File: config.mk
export PLATFORM = asap7
export DESIGN_NAME = regfile_sb_flat
export DESIGN_NICKNAME = d
export VERILOG_FILES = /design/src/rtl/regfile_sb_if.sv /design/src/rtl/regfile_sb.sv /design/src/flat_wrapper.sv
export SDC_FILE = /design/constraint.sdc
export NUM_CORES = 2
export LEC_CHECK = 0
export ABC_AREA = 0
export ABC_CLOCK_PERIOD_IN_PS = 260
export BUFFER_PORTS_ARGS = -buffer_cell BUFx2_ASAP7_75t_R
export CAP_MARGIN = 10
export CELL_PAD_IN_SITES_DETAIL_PLACEMENT = 1
export CELL_PAD_IN_SITES_GLOBAL_PLACEMENT = 2
export CORE_AREA = 1 1 50.4 50.6
export CORNER = TC
export DETAILED_ROUTE_END_ITERATION = 10
export DIE_AREA = 0 0 51.4 51.6
export GPL_TIMING_DRIVEN = 0
export PLACE_DENSITY = 0.89
export REMOVE_ABC_BUFFERS = 1
export SKIP_LAST_GASP = 1
export SYNTH_ARGS = -nofsm -noshare
export SYNTH_HDL_FRONTEND = slang
export SYNTH_SLANG_ARGS = --single-unit
File: constraint.sdc
# times in ps, capacitances in fF
create_clock -name clk -period 260 [get_ports clk]
set_clock_uncertainty 5 [all_clocks]
set_input_delay 13 -clock clk [delete_from_list [all_inputs] [get_ports clk]]
set_output_delay 13 -clock clk [all_outputs]
set_load 5 [all_outputs]
File: src/rtl/regfile_sb_if.sv
// Register-file bus: read ports, write port, issue (set) strobe and flush.
// The master drives addresses and strobes; the slave returns read data and busy flags.
interface regfile_sb_if #(
  parameter int CPU_WIDTH = 32,
  parameter int REG_QUAN  = 32,
  parameter int RD_PORTS  = 2
);
  localparam int AW = $clog2(REG_QUAN);

  logic [RD_PORTS*AW-1:0]        rd_addr;
  logic [RD_PORTS*CPU_WIDTH-1:0] rd_data;
  logic [RD_PORTS-1:0]           rd_busy;
  logic                          wr_en;
  logic [AW-1:0]                 wr_addr;
  logic [CPU_WIDTH-1:0]          wr_data;
  logic                          set_en;
  logic [AW-1:0]                 set_addr;
  logic                          flush;

  modport master (
    output rd_addr, wr_en, wr_addr, wr_data, set_en, set_addr, flush,
    input  rd_data, rd_busy
  );

  modport slave (
    input  rd_addr, wr_en, wr_addr, wr_data, set_en, set_addr, flush,
    output rd_data, rd_busy
  );
endinterface

File: src/rtl/regfile_sb.sv
// Multi-port register file with per-register busy scoreboard.
// x0 is hardwired to zero and never busy; optional write-to-read forwarding.
module regfile_sb #(
  parameter int CPU_WIDTH = 32,
  parameter int REG_QUAN  = 32,
  parameter int RD_PORTS  = 2,
  parameter int BYPASS    = 1
) (
  input  logic        clk,
  input  logic        rstn,
  regfile_sb_if.slave bus
);
  localparam int AW = $clog2(REG_QUAN);

  logic [CPU_WIDTH-1:0] regs_q [REG_QUAN];
  logic [CPU_WIDTH-1:0] regs_d [REG_QUAN];
  logic [REG_QUAN-1:0]  busy_q;
  logic [REG_QUAN-1:0]  busy_d;
  logic                 wr_hit;
  logic                 set_hit;

  assign wr_hit  = bus.wr_en  && (bus.wr_addr  != '0);
  assign set_hit = bus.set_en && (bus.set_addr != '0);

  always_comb begin
    regs_d = regs_q;
    if (wr_hit) regs_d[bus.wr_addr] = bus.wr_data;
    regs_d[0] = '0;
  end

  // A newer producer (set) outranks the retiring write; flush outranks both.
  always_comb begin
    busy_d = busy_q;
    if (wr_hit)    busy_d[bus.wr_addr]  = 1'b0;
    if (set_hit)   busy_d[bus.set_addr] = 1'b1;
    if (bus.flush) busy_d = '0;
    busy_d[0] = 1'b0;
  end

  always_ff @(posedge clk or negedge rstn) begin
    if (!rstn) begin
      for (int r = 0; r < REG_QUAN; r++) regs_q[r] <= '0;
      busy_q <= '0;
    end else begin
      regs_q <= regs_d;
      busy_q <= busy_d;
    end
  end

  // Forwarding is gated by rstn so outputs stay zero while reset is held.
  for (genvar i = 0; i < RD_PORTS; i++) begin : g_rd
    logic [AW-1:0] ra;
    logic          fwd;

    assign ra  = bus.rd_addr[i*AW +: AW];
    assign fwd = (BYPASS != 0) && rstn && wr_hit && (bus.wr_addr == ra);

    assign bus.rd_data[i*CPU_WIDTH +: CPU_WIDTH] =
      (ra == '0) ? '0 : (fwd ? bus.wr_data : regs_q[ra]);
    assign bus.rd_busy[i] =
      (fwd && !(set_hit && (bus.set_addr == ra))) ? 1'b0 : busy_q[ra];
  end
endmodule

File: src/flat_wrapper.sv
// flat-port wrapper written by rule: the top's interface ports become plain ports
module regfile_sb_flat 
#(
  parameter int CPU_WIDTH = 32,
  parameter int REG_QUAN  = 32,
  parameter int RD_PORTS  = 2,
  parameter int BYPASS    = 1
)
  (clk, rstn, bus_rd_addr, bus_wr_en, bus_wr_addr, bus_wr_data, bus_set_en, bus_set_addr, bus_flush, bus_rd_data, bus_rd_busy);
  regfile_sb_if #(.CPU_WIDTH(CPU_WIDTH), .REG_QUAN(REG_QUAN), .RD_PORTS(RD_PORTS)) bus_i ();
  input  logic clk;
  input  logic rstn;
  input wire logic [$bits(bus_i.rd_addr)-1:0] bus_rd_addr;
  input wire logic [$bits(bus_i.wr_en)-1:0] bus_wr_en;
  input wire logic [$bits(bus_i.wr_addr)-1:0] bus_wr_addr;
  input wire logic [$bits(bus_i.wr_data)-1:0] bus_wr_data;
  input wire logic [$bits(bus_i.set_en)-1:0] bus_set_en;
  input wire logic [$bits(bus_i.set_addr)-1:0] bus_set_addr;
  input wire logic [$bits(bus_i.flush)-1:0] bus_flush;
  output wire logic [$bits(bus_i.rd_data)-1:0] bus_rd_data;
  output wire logic [$bits(bus_i.rd_busy)-1:0] bus_rd_busy;
  assign bus_i.rd_addr = bus_rd_addr;
  assign bus_i.wr_en = bus_wr_en;
  assign bus_i.wr_addr = bus_wr_addr;
  assign bus_i.wr_data = bus_wr_data;
  assign bus_i.set_en = bus_set_en;
  assign bus_i.set_addr = bus_set_addr;
  assign bus_i.flush = bus_flush;
  assign bus_rd_data = bus_i.rd_data;
  assign bus_rd_busy = bus_i.rd_busy;
  regfile_sb #(.CPU_WIDTH(CPU_WIDTH), .REG_QUAN(REG_QUAN), .RD_PORTS(RD_PORTS), .BYPASS(BYPASS)) u_core (.clk(clk), .rstn(rstn), .bus(bus_i));
endmodule
==> impl_results.md <==
- Min Clock Period, post-route: roughly 430 ps
- Least-Margin Pin Slew: 270.9 ps
- Drt wl/cell: around 4.4 um
- P&R area growth vs syn: 21.16%
- Antenna violation net count after detailed routing: 0
- Max-slew violations: 0
- Critical path startpoint category: input pin
- Post-Place Cell Area: 0.001018 mm2
- Critical Path, Cell by Cell: BUFx16f -> BUFx24 -> BUFx24 -> BUFx24 -> BUFx6f -> INVx13 -> BUFx16f -> NAND2x1 -> OA211x2 -> OR4x1 -> AO21x1 -> AO32x2 -> BUFx6f
- Dpl hpwl: 20010 um
- Max H-tree Level: 2
- # IOs: 123
- Synth Register Bits: a little over 1000
- Routed vias/inst: 9.401
- Hold Crit Class: in2async
- Leak pwr: between 800 and 900 nW
- Width of the die: just over 50 um
- Worst reg2reg endpoint: u_core.busy_q[22]$_DFF_PN0_
- Max incr delay on CP: about 46 ps
- Worst R2R Setup Slack: 74 ps
- Synth top area share: 0.4098
- Max-Cap Viols: 0
- Final hold slack: ~5.4 ps
- Most used DFF post-synth: DFFASRHQNx1
- GP Congestion: roughly 0.56
- Cell Rows: about 180
- CTS max path bufs: 3
- Achievable clock frequency: ~2300 MHz
- Finished Cell Area: about 0.0011 mm2
- Initial Utilization: 0.3881
- Cell mode on critical path: BUFx24
- Detailed Route WL: roughly 39000 um
- Critical path arrival: 411 ps
- Ratio of cells with drive above 1 in the final layout: 0.2837
- Total GRT Usage: 0.1640
- Worst EP required: roughly 240 ps
- Clock slew at the register clock pins of the worst setup and hold paths: 17 ps
- Final setup fails: approximately 190
- Ranking of synthesized cells by area: DFFASRHQNx1 41%, AO21x1 12%, NOR2x1 10%
- Final Hold Viols: 0
- Slowest library cell on the worst path: AO32x2
- Initial DRC count: approximately 2800
- Area leader, netlist: DFFASRHQNx1
- Clock sinks: 1023
- Die Ht: 51.60 um
- Fraction of registers with async set/reset: 1.000
- Router iterations before antenna repair: 6
- Most frequent cells in the layout: 1304 x AO21x1, 1084 x NOR2x1, 1023 x DFFASRHQNx1, 1023 x TIEHIx1, 744 x OA211x2
- Final setup margin: -168.8 ps
- Relative slew slack: 0.1535
- Fin crit share: 1.649
- Library cells used by synthesis: 33
- Placed cell count: roughly 8200
- CTS buffer count: 56
- Core footprint: roughly 0.0024 mm2
- Fillcell total: around 15000
- Post-Synthesis Cell Area: 946.4 um2
- Worst-path maximum fanout: 33
- Critical Setup Path Class: in2out
- # diodes: 0
- Via count: 84760
- Synth warn: 1
- Failing checks: negative setup slack
- Commonest non-fill, non-tap cell in the layout: AO21x1
- First-pass GRT wire length: 51160 um
- Later-pin clock latency in the skew report: 101 ps
- Root Driver: BUFx16f
- Post-layout utilization of the core: 0.4702
- Crit. End Element: output port
- Worst-case reg-to-reg path depth: 5
- Cell Pwr Density: around 15000 mW/mm2
- Avg Cell Area, Syn: about 0.13 um2
- RSZ-0062 raised after global routing: true
- Nets: between 8000 and 9000
- Gr ovfl total: 0
- Final cell count without fillers: 9016
- TritonCTS clock tree: done
- Sequential share of the synthesized area: 0.4098
- Largest net degree at the start of global routing: 95
- Vias in the first global route: 71850
- Status: finished with violations
- Post-route DRC: 0
- Final Power: around 17 mW
- Input/output buffers: between 100 and 150
- Worst R2R Start: u_core.busy_q[22]$_DFF_PN0_
- Syn Inst Count: around 7200
- Max VDD drop: 8.407 mV
- Total die area: between 0.002 and 0.003 mm2
## metal layers
layer | GRT usage | vias up | routed length, um
M7 | 0 | - | 8
M6 | 0 | 9 | 112
M5 | 0.03101 | 98 | 1299
M4 | 0.07947 | 1090 | 8361
M3 | 0.3277 | 9768 | 18270
M2 | 0.3668 | 47500 | 11280
M1 | - | 26300 | -
## worst max path at each step
stage	from	endpoint	slack, ps	depth (start not counted)
4_1_cts	u_core.regs_q[133]$_DFFE_PN0P_	bus_rd_data[5]	-169	7
2_1_floorplan	bus_wr_addr[2]	bus_rd_data[30]	-164	6
6_report	bus_rd_addr[5]	bus_rd_data[32]	-169	13
3_3_place_gp	bus_rd_addr[0]	bus_rd_data[2]	-3440	8
3_5_place_dp	bus_rd_addr[5]	bus_rd_data[57]	-466	11
5_1_grt	bus_rd_addr[5]	bus_rd_data[32]	-168	12
## layout make-up
cell class	count	area, um2	area share
timing repair inverter	7	1.604	0.001399
multi-input combinational	4951	484.5	0.4226
tap	458	13.36	0.01165
sequential	1023	387.8	0.3382
clock inverter	20	1.764	0.001539
inverter	467	22.13	0.01930
tie	1023	44.75	0.03903
clock buffer	83	28.50	0.02486
timing repair buffer	984	162.2	0.1415
## power breakdown
group / switching, mW / internal, mW / leakage, nW
clock: 1.80 / 2.47 / 47.6
sequential: 1.09 / 5.71 / 188
combinational: 2.72 / 3.27 / 663
## synthesized netlist by cell type, types with 2 or more instances
library cell  instances
AND2x2              277
AND3x1               12
AND4x1                6
AND5x1                2
AND5x2                2
AO21x1             1304
AO221x1              64
AO32x1               64
AO33x2               66
AOI211x1             50
AOI22x1              64
BUFx12f              14
BUFx2               630
BUFx3                61
BUFx4f               13
BUFx6f               25
DFFASRHQNx1        1023
INVx1               464
INVx2                 2
NAND2x1             711
NOR2x1             1087
OA211x2             744
OA21x2               91
OA22x2               27
OR2x2                55
OR3x1               149
OR4x1               136
XNOR2x2              20
## timing repair
item | CTS | global route
hold buffers | 139 | 4
cloned | 121 | 35
pin swaps | 349 | 187
endpoints found under the hold margin | 1261 | 22
endpoints found under the setup margin | 127 | 286
setup buffers | 285 | 101
## cell families after synthesis
group / Yosys count / share of synthesized area
flops: 1023 / 0.4098
buf+inv: 1211 / 0.08533
xor+xnor: 20 / 0.003389
simple gates: 2439 / 0.2282
other cells: 1 / 0.00004622
compound gates: 2474 / 0.2732
## metrics by stage
stage,setup WS [ps],TNS [ps]
6_report,-168.8,-10768
5_1_grt,-168.3,-10368
4_1_cts,-169.2,-9756
3_5_place_dp,-466.4,-84659
3_3_place_gp,-3440,-2117750
2_1_floorplan,-163.8,-31073
## flip-flops by register name (all words and copies together), names as in the netlist
signal and cells:
u_core.busy_q 31, u_core.regs_q 992
## critical path, delay by kind of cell
kind | cells | cell delay (ps)
AOI/OAI and AO/OA | 3 | 112
buffers and inverters | 8 | 185
and+or+nand+nor | 2 | 58
(Power assumes the default switching activity.)
